==> config.mk <==
export PLATFORM = ihp-sg13g2
export DESIGN_NAME = inst_queue
export DESIGN_NICKNAME = d
export VERILOG_FILES = /design/src/rtl/inst_queue.sv
export SDC_FILE = /design/constraint.sdc
export NUM_CORES = 1
export LEC_CHECK = 0
export BUFFER_PORTS_ARGS = -buffer_cell sg13g2_buf_2
export CAP_MARGIN = 20
export CORE_UTILIZATION = 55
export DETAILED_ROUTE_END_ITERATION = 8
export GPL_TIMING_DRIVEN = 0
export PLACE_DENSITY_LB_ADDON = 0.15
export SLEW_MARGIN = 10
export SYNTH_ARGS = -nofsm -noshare
export SYNTH_HDL_FRONTEND = slang
export SYNTH_SLANG_ARGS = --single-unit
==> constraint.sdc <==
create_clock -name clk -period 2.5 [get_ports clk]
set_clock_uncertainty 0.05 [all_clocks]
set_input_delay 0.125 -clock clk [delete_from_list [all_inputs] [get_ports clk]]
set_output_delay 0.125 -clock clk [all_outputs]
set_load 0.02 [all_outputs]
==> src/rtl/inst_queue.sv <==
// inst_queue: decoupling FIFO between instruction fetch and decode.
// Holds {pc, inst} pairs in a circular buffer; a redirect (flush) or reset
// discards every buffered entry.
// Optional build macro INST_QUEUE_BYPASS_EN: when the queue is empty, an
// incoming entry is presented to decode in the same cycle and is only stored
// if decode does not take it.

// Protocol checker: occupancy stays within 0..DEPTH.
module inst_queue_chk #(
  parameter int DEPTH = 4,
  parameter int CW    = 3
) (
  input logic          clk_i,
  input logic          rst_i,
  input logic [CW-1:0] count_i,
  input logic          wr_en_i,
  input logic          rd_en_i
);

  a_no_overflow: assert property (@(posedge clk_i) disable iff (rst_i)
    count_i <= CW'(DEPTH));

  a_no_write_full: assert property (@(posedge clk_i) disable iff (rst_i)
    !(wr_en_i && (count_i == CW'(DEPTH))));

  a_no_underflow: assert property (@(posedge clk_i) disable iff (rst_i)
    !(rd_en_i && (count_i == CW'(0))));

endmodule

module inst_queue #(
  parameter int DEPTH  = 4,
  parameter int PC_W   = 64,
  parameter int INST_W = 32
) (
  input  logic                       clk,
  input  logic                       rst,
  input  logic                       flush,
  input  logic                       in_valid,
  output logic                       in_ready,
  input  logic [PC_W-1:0]            in_pc,
  input  logic [INST_W-1:0]          in_inst,
  output logic                       out_valid,
  input  logic                       out_ready,
  output logic [PC_W-1:0]            out_pc,
  output logic [INST_W-1:0]          out_inst,
  output logic [$clog2(DEPTH):0]     count
);

  localparam int AW = $clog2(DEPTH);
  localparam int CW = AW + 1;

  logic [AW-1:0]     wr_ptr_q, wr_ptr_d;
  logic [AW-1:0]     rd_ptr_q, rd_ptr_d;
  logic [CW-1:0]     count_q, count_d;
  logic [PC_W-1:0]   pc_mem_q   [DEPTH];
  logic [INST_W-1:0] inst_mem_q [DEPTH];

  logic stored_valid_s;
  logic push_s;
  logic pop_s;
  logic wr_en_s;
  logic rd_en_s;
`ifdef INST_QUEUE_BYPASS_EN
  logic bypass_s;
`endif

  // Handshake, head selection and which side of the buffer moves this cycle.
  always_comb begin
    in_ready       = (count_q != CW'(DEPTH)) && !flush && !rst;
    stored_valid_s = (count_q != CW'(0)) && !flush && !rst;
    push_s         = in_valid && in_ready;
`ifdef INST_QUEUE_BYPASS_EN
    bypass_s  = (count_q == CW'(0)) && in_valid && !flush && !rst;
    out_valid = stored_valid_s || bypass_s;
    if (bypass_s) begin
      out_pc   = in_pc;
      out_inst = in_inst;
    end else begin
      out_pc   = pc_mem_q[rd_ptr_q];
      out_inst = inst_mem_q[rd_ptr_q];
    end
    pop_s = out_valid && out_ready;
    // A bypassed entry taken by decode never touches the buffer.
    wr_en_s = push_s && !(bypass_s && out_ready);
    rd_en_s = pop_s && !bypass_s;
`else
    out_valid = stored_valid_s;
    out_pc    = pc_mem_q[rd_ptr_q];
    out_inst  = inst_mem_q[rd_ptr_q];
    pop_s     = out_valid && out_ready;
    wr_en_s   = push_s;
    rd_en_s   = pop_s;
`endif
    count = count_q;
  end

  // Next-state pointers and occupancy; count moves by at most one per cycle.
  always_comb begin
    wr_ptr_d = wr_ptr_q;
    rd_ptr_d = rd_ptr_q;
    count_d  = count_q;
    if (wr_en_s) begin
      wr_ptr_d = wr_ptr_q + AW'(1);
    end else begin
      wr_ptr_d = wr_ptr_q;
    end
    if (rd_en_s) begin
      rd_ptr_d = rd_ptr_q + AW'(1);
    end else begin
      rd_ptr_d = rd_ptr_q;
    end
    case ({wr_en_s, rd_en_s})
      2'b10:   count_d = count_q + CW'(1);
      2'b01:   count_d = count_q - CW'(1);
      default: count_d = count_q;
    endcase
  end

  // State register: reset beats flush, flush beats any push/pop.
  always_ff @(posedge clk) begin
    if (rst) begin
      wr_ptr_q <= AW'(0);
      rd_ptr_q <= AW'(0);
      count_q  <= CW'(0);
    end else if (flush) begin
      wr_ptr_q <= AW'(0);
      rd_ptr_q <= AW'(0);
      count_q  <= CW'(0);
    end else begin
      wr_ptr_q <= wr_ptr_d;
      rd_ptr_q <= rd_ptr_d;
      count_q  <= count_d;
    end
  end

  // Entry storage; contents are not reset, write enable already excludes flush/reset.
  always_ff @(posedge clk) begin
    if (wr_en_s) begin
      pc_mem_q[wr_ptr_q]   <= in_pc;
      inst_mem_q[wr_ptr_q] <= in_inst;
    end
  end

  inst_queue_chk #(
    .DEPTH (DEPTH),
    .CW    (CW)
  ) u_chk (
    .clk_i   (clk),
    .rst_i   (rst),
    .count_i (count_q),
    .wr_en_i (wr_en_s),
    .rd_en_i (rd_en_s)
  );

endmodule

* Word-level counts from Yosys, hierarchy flattened
Memory sizes are Yosys's and may differ from the RTL's. A register that Yosys moved wholly into a read port is not among the register bits.
Index checks and enable logic that the tools add are counted.
** Operators by class
- Reductions and logical operators :: 11
- Equality and inequality tests :: 3
- Multiplexer cells :: 7
- $add $sub $neg :: 4
** Operator list (count)
- 2-bit two-way mux :: 4
- 1-bit logical AND :: 6
- 3-bit one-hot mux with 2 select lines :: 1
- 2-bit by 1-bit adder with 2-bit output (second input constant) :: 2
- 3-bit by 1-bit adder with 3-bit output (second input constant) :: 1
- 3-bit inequality test (second input constant) :: 1
- 3-bit nonzero test :: 1
- 3-bit by 1-bit subtractor with 3-bit output (second input constant) :: 1
- 2-bit by 1-bit == test with 1-bit output (second input constant) :: 1
- 2-bit == test (second input constant) :: 1
- 1-bit logical NOT :: 2
- 1-bit two-way mux :: 2
- 2-bit nonzero test :: 1
- 2-bit OR reduction :: 1
** Storage, ports and cells
- Word-level logic and storage cells :: 30
- Memory bits (writable) :: 384
- Output and inout port bits :: 101
- Memories :: 2
- Register bits after elaboration :: 7
- Bits of input ports :: 101
** Memory list
- pc_mem_q :: words 4, bits a word 64, read ports 1, clocked after Yosys merged registers in 1, wr ports 1, line 56 : logic [PC_W-1:0] pc_mem_q [DEPTH];
- inst_mem_q :: words 4, bits a word 32, read ports 1, clocked after Yosys merged registers in 1, wr ports 1, line 57 : logic [INST_W-1:0] inst_mem_q [DEPTH];

* Longest topological paths before layout
Gate-level depths: netlist (run 1).
- Depth in word-level cells :: 6
- Gate-level depth with buffers :: 8
- Gate-level depth less buffers :: 4

* Least setup slack after synthesis (run 1)
OpenSTA, ideal clock, no wires.
- Kind :: register to register
- Start point :: reg count_q[0], in the netlist count[0]
- End point :: mem inst_mem_q[0][0]
- Stages on the path, launching flop included :: 9
- Arrival :: 1.117 ns
- Period minus slack after synthesis :: 1.289 ns
- Required time :: 2.328 ns
- Path buffers :: 4
- Path slack :: 1.211 ns
- Cell sequence :: dfrbpq_1 buf_8 nand2b_2 o21ai_1 nor4_2 buf_8 buf_16 buf_16 mux2_1
** Between the ends
- Longest elaborated chain between the ends :: 6
** Ends and longest elaborated chain
- start, declared :: line 55 : logic [CW-1:0] count_q, count_d;
- start signal, assigned :: line 133 : count_q <= count_d;
- 3-bit inequality test :: line 70 : in_ready = (count_q != CW'(DEPTH)) && !flush && !rst;
- 1-bit logical AND (2 in a row) :: line 70
- 1-bit logical AND :: line 72 : push_s = in_valid && in_ready;
- 1-bit two-way mux :: line 139 : if (wr_en_s) begin
- 1-bit two-way mux (not written as such) :: line 141 : inst_mem_q[wr_ptr_q] <= in_inst;
- end, declared :: line 57
Every way passes these cells.

==> results.ini, run 1 <==
[timing]
worstMarginPinSlew_ns=0.489
drv_fanout=0
slew_headroom_pct=80.5
fin_crit_sh_pct=89.2
layout_setup_ws_ns=0.271
max_clock_freq_ghz=0.449
hold_viol=0
period_minus_slack_ns=2.23
setup-violations-final=0
tns_ns=0
drv_slew=0
rsz0062_at_grt=no

[logic_synthesis]
synth.largest_area_cell=dfrbpq_1
synth_top_area_share_pct=60.4
synth-seq-cells=393
synth_cell_types=26
synthXorXnorAreaFrac_pct=0.182
syn_area_per_cell_um2=32.1
synthSimpleGateAreaFrac_pct=0.996
muxShareOfSynthArea_pct=33.4
yosys_warnings=1
synthCells=993
seq_area_frac_synth_pct=60.4
synth_comb_area_leader=multiplexers
synthesis.area_mm2=0.0319
synth_compound_area_share_pct=0.228
synthTopCellsByArea=dfrbpq_1 60%, mux2_1 22%, mux4_1 11%
synth_flop_cell=dfrbpq_1

[global_routing]
grt.total_usage_pct=9.61
antenna_found_initial=0
first_global_vias=11400
overflow=0
grt_max_degree=9
grt_pass1_wl_um=85400

[detailed_routing]
wl_metal4_um=630
drt_pass1_iterations=4
wl_metal2_um=30600
routedWlPerCell_um=30.9
drt_iter0_drc=391
wl_metal3_um=24800
routed_wl_um=56000
vias_per_cell=5.49
drc=0
vias=9942
ant_nets=0

[floorplanning]
die_w_um=276
die_area_mm2=0.0761
n_tap_cell=0
die_h_um=276
start_util_pct=55.7
io_pins=202
core-area_mm2=0.0573
rows=63

[min_path]
hold_path_class=in2reg

[clock_tree]
cts_tree=done
clockRootBuffer=buf_8
cts_made_buffers=59
clock_path_buffers=3
clk_latency_ns=0.34
postCtsSetupBuffers=0
cts_sinks=393
h-tree-depth=3
clk_pin_slew_worst_paths_ns=0.03

[cells_and_area]
nets=1905
antenna_cells=0
drive_gt1_share_pct=18.3
mostFrequentLayoutCells=393 x dfrbpq_1, 393 x tiehi, 386 x mux2_1
area_growth_syn_to_layout_pct=29.8

[job]
drv_cap=0

[place]
dp_hpwl_um=41500
gp_congestion=0.503
dp_slack_ns=0.173
portBuffers=199

[worst_setup_path]
arrival_ns=2.05
path_class=reg2out
start_kind=register
cp_max_fo=8
crit_path_end_kind=primary output
critPathRequiredTime_ns=2.33

[pwr]
total_power_mw=16.8
peakVddDrop_mv=7.77
p_leak_nw=1360
power_density_mw_per_mm2=406

[outcome]
outcome=completed

-- where the power goes --
part	internal (mW)	switching, mW
Sequential	9.51	0.249
Clock	3.55	1.85
Combinational	0.958	0.678
-- flip-flops by register name, summed over array words and instances (netlist names), named ones only --
name        flops
count           3
pc_mem_q      256
inst_mem_q    128
wr_ptr_q        2
rd_ptr_q        2
-- metal layers --
layer | GRT usage (%) | share of wire (%)
Metal2 | 23.4 | 55
Metal3 | 15.5 | 44
Metal4 | 0.244 | 1.1
Metal5 | 0 | 0
-- path summary, 6_finish.rpt --
path,from,cells after the start,slack (ns),to
hold / removal,rst,4,0.04,count[2]
setup reg to reg,count[1],10,0.30,inst_mem_q[2][13]
hold reg to reg,inst_mem_q[0][23],1,0.26,inst_mem_q[0][23]
setup / recovery,register,7,0.27,out_pc[24]
-- worst max-delay path: stages, from the launching register on --
cell and delay (ns):
dfrbpq_1 0.17, buf_2 0.14, buf_2 0.15, buf_1 0.34
buf_2 0.23, buf_2 0.25, mux4_1 0.32, buf_2 0.12
-- Yosys cell counts (2+ instances only) --
master,instances
a21oi_1,2
and2_1,3
buf_1,13
buf_16,15
buf_2,13
buf_4,12
buf_8,19
dfrbpq_1,393
mux2_1,386
mux4_1,96
nand2_1,2
nand2b_1,2
nand3b_1,3
nor2_1,12
nor2b_1,2
nor3_1,3
o21ai_1,6
xor2_1,3
-- cells by family after synthesis --
kind of cell    count (synthesis)
mux                           482
simple gates                   33
compound gates                  8
other cells                     1
buf+inv                        72
flops                         393
xor+xnor                        4
-- per-stage QoR --
step / utilization [%] / area [um^2] / hold slack (ns) / std cells
finish: 72.2 / 41400 / 0.0365 / 1810
CTS: 72.2 / 41400 / 0.00273 / 1810
floorplan: - / 34700 / 0.201 / 1385
global route: 72.2 / 41400 / 0.00885 / 1810
detailed placement: 64.6 / 37000 / 0.259 / 1647
global placement: 63.8 / 36500 / 0.258 / 1584
-- layout make-up --
cell class,count,area (um^2)
Multi-Input combinational cell,527,11100
Tie cell,393,2850
Clock inverter,1,5.44
Clock buffer,66,2800
Fill cell,2214,15900
Buffer,72,1520
Sequential cell,393,19300
Timing Repair Buffer,358,3840
-- timing repair --
| item | 4_1_cts | 5_1_grt |
|---|---|---|
| endpoints found under the hold margin | 384 | 0 |
| hold buffers | 96 | 0 |
| endpoints found under the setup margin | 0 | 24 |
| gates resized for setup | 0 | 4 |
(Power assumes the default switching activity.)
==> run 2: changes to the inputs <==
--- a/config.mk
+++ b/config.mk
@@ -14,4 +14,5 @@
 export SLEW_MARGIN = 10
 export SYNTH_ARGS = -nofsm -noshare
 export SYNTH_HDL_FRONTEND = slang
+export SYNTH_HIERARCHICAL = 1
 export SYNTH_SLANG_ARGS = --single-unit
==> run 2 against run 1 <==
Utilization is 0.054 points higher; clock-buffer cell count is the same; power shrank 0.17%; largest cell class unchanged; final cell count is 0.11% higher; global-route usage is 0.13 points lower.
==> results.ini, run 2 <==
[timing]
fin_crit_sh_pct=91.9  ; +2.7 points
period_minus_slack_ns=2.30  ; +0.0684 ns
rsz0062_at_grt=no
tns_ns=0  ; unchanged
layout_setup_ws_ns=0.203  ; -0.0684 ns
drv_fanout=0  ; unchanged
worstMarginPinSlew_ns=0.516  ; +0.0272 ns
hold_viol=0  ; unchanged
slew_headroom_pct=79.4  ; -1.1 points
hold_slack_ns=0.0354  ; -0.00110 ns
drv_slew=0  ; unchanged
setup-violations-final=0  ; unchanged
max_clock_freq_ghz=0.435  ; -3.0%

[clock_tree]
clockRootBuffer=buf_8
cts_sinks=393  ; unchanged
clk_latency_ns=0.34  ; about the same
clk_pin_slew_worst_paths_ns=0.03  ; about the same
cts_made_buffers=59  ; unchanged
cts_tree=done
clock_path_buffers=3  ; unchanged
postCtsSetupBuffers=0  ; unchanged
h-tree-depth=3  ; unchanged

[floorplanning]
start_util_pct=55.7  ; unchanged
io_pins=202  ; unchanged
n_tap_cell=0  ; unchanged
die_area_mm2=0.0761  ; unchanged
core-area_mm2=0.0573  ; unchanged
rows=63  ; unchanged
die_w_um=276  ; unchanged
die_h_um=276  ; unchanged

[logic_synthesis]
synth_most_common_cell=dfrbpq_1
synthesis.area_mm2=0.0319  ; unchanged
synth_comb_area_leader=multiplexers
seq_area_frac_synth_pct=60.4  ; unchanged
synth.largest_area_cell=dfrbpq_1
synthXorXnorAreaFrac_pct=0.182  ; unchanged
synthTopCellsByCount=393 x dfrbpq_1, 386 x mux2_1, 96 x mux4_1
yosys_warnings=3  ; +2
synth_flop_cell=dfrbpq_1
synthTopCellsByArea=dfrbpq_1 60%, mux2_1 22%, mux4_1 11%
synth_compound_area_share_pct=0.228  ; unchanged
synth_cell_types=26  ; unchanged
muxShareOfSynthArea_pct=33.4  ; unchanged
synth-seq-cells=393  ; unchanged
syn_area_per_cell_um2=32.1  ; unchanged
synth_top_area_share_pct=60.4  ; unchanged
synthSimpleGateAreaFrac_pct=0.996  ; unchanged
synthCells=993  ; unchanged

[detailed_routing]
drt_iter0_drc=340  ; -13%
drt_pass1_iterations=4  ; unchanged
drc=0  ; unchanged
vias=10000  ; +0.69%
routedWlPerCell_um=30.6  ; -1.2%
routed_wl_um=55400  ; -1.1%
vias_per_cell=5.52  ; +0.58%
ant_nets=0  ; unchanged

[worst_setup_path]
critical-path-slowest-cell=buf_1
crit_path_frequent_cell=buf_1
worstPathCellList=dlygate4sd3_1 -> buf_2 -> or2_1 -> buf_1 -> buf_1 -> nor4_2 -> buf_8 -> buf_16 -> buf_1 -> buf_16 -> buf_1 -> mux2_1
slowest_delay_ns=0.40  ; +0.06 ns
critPathRequiredTime_ns=2.66  ; +0.33 ns
cp_max_fo=8  ; unchanged
start_kind=input pin
path_class=in2reg
arrival_ns=2.45  ; +0.40 ns
crit_path_end_kind=register

[global_routing]
antenna_found_initial=0  ; unchanged
overflow=0  ; unchanged
first_global_vias=11400  ; -0.32%
grt.total_usage_pct=9.47  ; -0.13 points
grt_pass1_wl_um=84500  ; -1.1%
grt_max_degree=9  ; unchanged

[pwr]
power_density_mw_per_mm2=405  ; -0.24%
switching_share_pct=16.4  ; -0.16 points
peakVddDrop_mv=8.04  ; +3.5%
switchingPower_mw=2.74  ; -1.1%
seq_power_share_pct=58.2  ; about the same
total_power_mw=16.8  ; -0.17%
clkPwrFrac_pct=32.0  ; about the same
internal-power_mw=14.0  ; about the same
p_leak_nw=1350  ; -0.38%
power_frac_comb_pct=9.8  ; about the same

[cells_and_area]
top_register=pc_mem_q
largest_reg_flops=256  ; unchanged
nFillCells=2225  ; +0.50%
antenna_cells=0  ; unchanged
mostFrequentLayoutCells=393 x dfrbpq_1, 393 x tiehi, 386 x mux2_1
nets=1907  ; +0.10%
post-route-util_pct=72.3  ; about the same
register_area_mm2=0.0193  ; unchanged
drive_gt1_share_pct=18.2  ; -0.075 points
multi_input_area_mm2=0.0111  ; unchanged
area_growth_syn_to_layout_pct=29.8  ; about the same

[place]
dp_hpwl_um=41300  ; -0.34%
portBuffers=199  ; unchanged
gp_congestion=0.515  ; +2.4%
dp_slack_ns=0.200  ; +0.0271 ns

[job]
drv_cap=0  ; unchanged

[min_path]
hold_path_class=in2reg

[outcome]
outcome=completed

run 2: cell counts after synthesis:
Identical to the previous run, type by type.
run 2: worst paths after layout:
kind,start,slack [ns],end,cells past startpoint
max,rst,0.20,pc_mem_q[0][55],12
min,out_ready,0.04,count[2],4
max reg2reg,count[1],0.23,pc_mem_q[0][55],10
min reg2reg,inst_mem_q[1][22],0.26,inst_mem_q[1][22],1
run 2: power by group through the flow:
stage	clock, mW	sequential, mW	combinational (mW)
2_1_floorplan	0	9.74	1.05
3_3_place_gp	0	9.81	1.50
3_5_place_dp	0	9.84	1.53
4_1_cts	5.41	9.77	1.65
5_1_grt	5.64	9.82	1.76
6_report	5.37	9.76	1.64
run 2: repair_timing:
| action | CTS | global route |
|---|---|---|
| gates resized for setup | 0 | 3 |
| endpoints found under the hold margin | 385 | 0 |
| endpoints found under the setup margin | 0 | 7 |
| hold buffers | 98 | 0 |
run 2: metal layers:
| metal | GRT usage, % | part of all wire (%) | up-vias | wire length [um] |
|---|---|---|---|---|
| Metal5 | 0 | 0.038 | - | 21 |
| Metal4 | 0 | 0.25 | 4 | 138 |
| Metal3 | 15.4 | 45 | 43 | 25000 |
| Metal2 | 23.2 | 55 | 4570 | 30300 |
| Metal1 | - | - | 5394 | - |
run 2: per-stage QoR:
stage                     std cells  area [um^2]
after global routing           1812        41400
after floorplan                1385        34700
final                          1812        41400
after detailed placement       1647        37000
after CTS                      1812        41400
after global placement         1584        36500
run 2: final cells by class:
class	instances	share of cell area [%]
tie	393	6.89
multi-input combinational	527	26.8
buffer	72	3.66
clock buffer	66	6.76
clock inverter	1	0.0131
sequential	393	46.5
timing repair buffer	360	9.34
run 2: cells by family after synthesis:
group                  Yosys count
buffers and inverters           72
AND/OR/NAND/NOR                 33
other                            1
flip-flops                     393
multiplexers                   482
AO/OA/AOI/OAI                    8
XOR/XNOR                         4
run 2: critical path: cells and delay by family:
family        cells  cell delay (ns)
simple gates      2             0.30
mux               1             0.23
buf+inv           9             1.78
==> run 3: changes to the inputs <==
--- a/config.mk
+++ b/config.mk
@@ -10,7 +10,7 @@
 export CORE_UTILIZATION = 55
 export DETAILED_ROUTE_END_ITERATION = 8
 export GPL_TIMING_DRIVEN = 0
-export PLACE_DENSITY_LB_ADDON = 0.15
+export PLACE_DENSITY_LB_ADDON = 0.08
 export SLEW_MARGIN = 10
 export SYNTH_ARGS = -nofsm -noshare
 export SYNTH_HDL_FRONTEND = slang
==> run 3 against run 2 <==
First-iteration DRC count rose by 5.6%; power barely moved; combinational power barely moved; routed wire length fell by 0.58%; register-to-register slack barely moved; highest routed layer is now Metal4; sequential power barely moved; critical path type unchanged; hold slack improved by 0.033 ns.
==> results.ini, run 3 (synthesis results as in run 2) <==
[global_routing]
grt_max_degree=9  ; unchanged
grt.total_usage_pct=9.48  ; about the same
first_global_vias=11500  ; +1.1%
antenna_found_initial=0  ; unchanged
overflow=0  ; unchanged
grt_pass1_wl_um=84300  ; -0.25%

[worst_setup_path]
r2r_slack_ns=0.22  ; about the same
start_kind=input pin
r2r-start=count[1]
crit_path_end_kind=register
critical-path-slowest-cell=buf_1
reg2reg_depth=10  ; unchanged
worstPathCellList=dlygate4sd3_1 -> buf_2 -> or2_1 -> buf_1 -> buf_1 -> nor4_2 -> buf_8 -> buf_16 -> buf_1 -> buf_16 -> buf_1 -> mux2_1
arrival_ns=2.52  ; +0.07 ns
path_class=in2reg
crit_path_frequent_cell=buf_1
slowest_delay_ns=0.43  ; +0.03 ns
critPathRequiredTime_ns=2.66  ; about the same
cp_max_fo=8  ; unchanged
r2r-end=pc_mem_q[0][36]

[timing]
setup-violations-final=0  ; unchanged
period_minus_slack_ns=2.36  ; +0.0657 ns
hold_viol=0  ; unchanged
layout_setup_ws_ns=0.137  ; -0.0657 ns
fin_crit_sh_pct=94.5  ; +2.6 points
slew_headroom_pct=78.0  ; -1.5 points
tns_ns=0  ; unchanged
drv_fanout=0  ; unchanged
max_clock_freq_ghz=0.423  ; -2.8%
rsz0062_at_grt=no
drv_slew=0  ; unchanged
worstMarginPinSlew_ns=0.553  ; +0.0367 ns

[cells_and_area]
multi_input_area_mm2=0.0111  ; unchanged
register_area_mm2=0.0193  ; unchanged
area_growth_syn_to_layout_pct=29.8  ; about the same
antenna_cells=0  ; unchanged
nets=1907  ; unchanged
mostFrequentLayoutCells=393 x dfrbpq_1, 393 x tiehi, 386 x mux2_1
drive_gt1_share_pct=18.2  ; -0.055 points
fin_cells=1812  ; unchanged
top_register=pc_mem_q
nFillCells=2287  ; +2.8%
largest_reg_flops=256  ; unchanged

[place]
dp_slack_ns=0.142  ; -0.0583 ns
gp_congestion=0.506  ; -1.8%
dp_hpwl_um=41000  ; -0.80%
portBuffers=199  ; unchanged
placedCellCount=1647  ; unchanged

[pwr]
switching_share_pct=16.3  ; -0.058 points
internal-power_mw=14.0  ; about the same
peakVddDrop_mv=6.62  ; -18%
switchingPower_mw=2.73  ; -0.42%
clkPwrFrac_pct=32.0  ; about the same
seq_power_share_pct=58.2  ; about the same
power_frac_comb_pct=9.8  ; about the same
power_density_mw_per_mm2=405  ; about the same
p_leak_nw=1340  ; -0.94%

[detailed_routing]
drt_iter0_drc=359  ; +5.6%
drt_pass1_iterations=4  ; unchanged
ant_nets=0  ; unchanged
wl_metal4_um=285  ; +110%
routedWlPerCell_um=30.4  ; -0.58%
drc=0  ; unchanged
vias_per_cell=5.47  ; -1.1%
wl_metal3_um=24700  ; -1.0%
vias=9904  ; -1.1%
wl_metal2_um=30100  ; -0.64%
routed_wl_um=55100  ; -0.58%

[floorplanning]
io_pins=202  ; unchanged
die_h_um=276  ; unchanged
start_util_pct=55.7  ; unchanged
die_w_um=276  ; unchanged
die_area_mm2=0.0761  ; unchanged
core-area_mm2=0.0573  ; unchanged
n_tap_cell=0  ; unchanged
rows=63  ; unchanged

[clock_tree]
clk_latency_ns=0.33  ; about the same
cts_made_buffers=59  ; unchanged
clockRootBuffer=buf_8
cts_sinks=393  ; unchanged
postCtsSetupBuffers=0  ; unchanged
clock_path_buffers=3  ; unchanged
clk_pin_slew_worst_paths_ns=0.03  ; about the same
cts_tree=done
h-tree-depth=3  ; unchanged

[job]
drv_cap=0  ; unchanged

[outcome]
outcome=completed

[min_path]
hold_path_class=in2reg
hold_start=out_ready
min_to=count[2]
min_path_cells=4  ; unchanged

## run 3: changes by cell type in the layout (fill, tap and decap cells not counted)
| cell | delta |
|---|---|
| buf_1 | +1 |
| buf_2 | -1 |
## run 3: what timing repair did
item | 4_1_cts | 5_1_grt
hold buffers | 98 | 0
endpoints found under the setup margin | 1 | 24
endpoints found under the hold margin | 385 | 0
resized for setup | 1 | 1
## run 3: routing by layer
metal | up-vias | part of all wire [%] | track usage, %
Metal5 | - | 0 | 0
Metal4 | 0 | 0.52 | 0.0227
Metal3 | 58 | 45 | 15.7
Metal2 | 4447 | 55 | 22.9
Metal1 | 5399 | - | -
## run 3: layout make-up
type	instances	share of cell area, %
tie	393	6.89
sequential	393	46.5
buffer	72	3.66
multi-input combinational	527	26.8
clock inverter	1	0.0131
clock buffer	66	6.76
timing repair buffer	360	9.34
## run 3: how the worst max path moves through the flow
stage / slack [ns] / start / depth (start not counted) / end
after floorplan: 1.21 / count[0] / 8 / inst_mem_q[0][0]
after global placement: 0.85 / register / 5 / out_pc[24]
after detailed placement: 0.14 / flush / 11 / pc_mem_q[0][44]
after CTS: 0.03 / register / 7 / out_pc[46]
after global routing: 0.0005 / count[1] / 10 / pc_mem_q[0][36]
final: 0.14 / rst / 12 / pc_mem_q[0][36]
## run 3: critical path, delay by kind of cell
kind          cells  cell delay (ns)
simple gates      2             0.33
buf+inv           9             1.82
mux               1             0.24
## run 3: power by group through the flow
stage / clock, mW / sequential (mW) / combinational [mW]
finish: 5.36 / 9.76 / 1.64
global route: 5.63 / 9.81 / 1.77
CTS: 5.42 / 9.76 / 1.65
detailed placement: 0 / 9.83 / 1.53
global placement: 0 / 9.81 / 1.50
floorplan: 0 / 9.74 / 1.05
## run 3: per-stage QoR
| step | power, mW | hold WS, ns | utilization, % | area, um^2 |
|---|---|---|---|---|
| floorplan | 10.8 | 0.201 | - | 34700 |
| global placement | 11.3 | 0.258 | 63.8 | 36500 |
| detailed placement | 11.4 | 0.259 | 64.6 | 37000 |
| CTS | 16.8 | 0.0529 | 72.3 | 41400 |
| global route | 17.2 | 0.0572 | 72.3 | 41400 |
| finish | 16.8 | 0.0687 | 72.3 | 41400 |
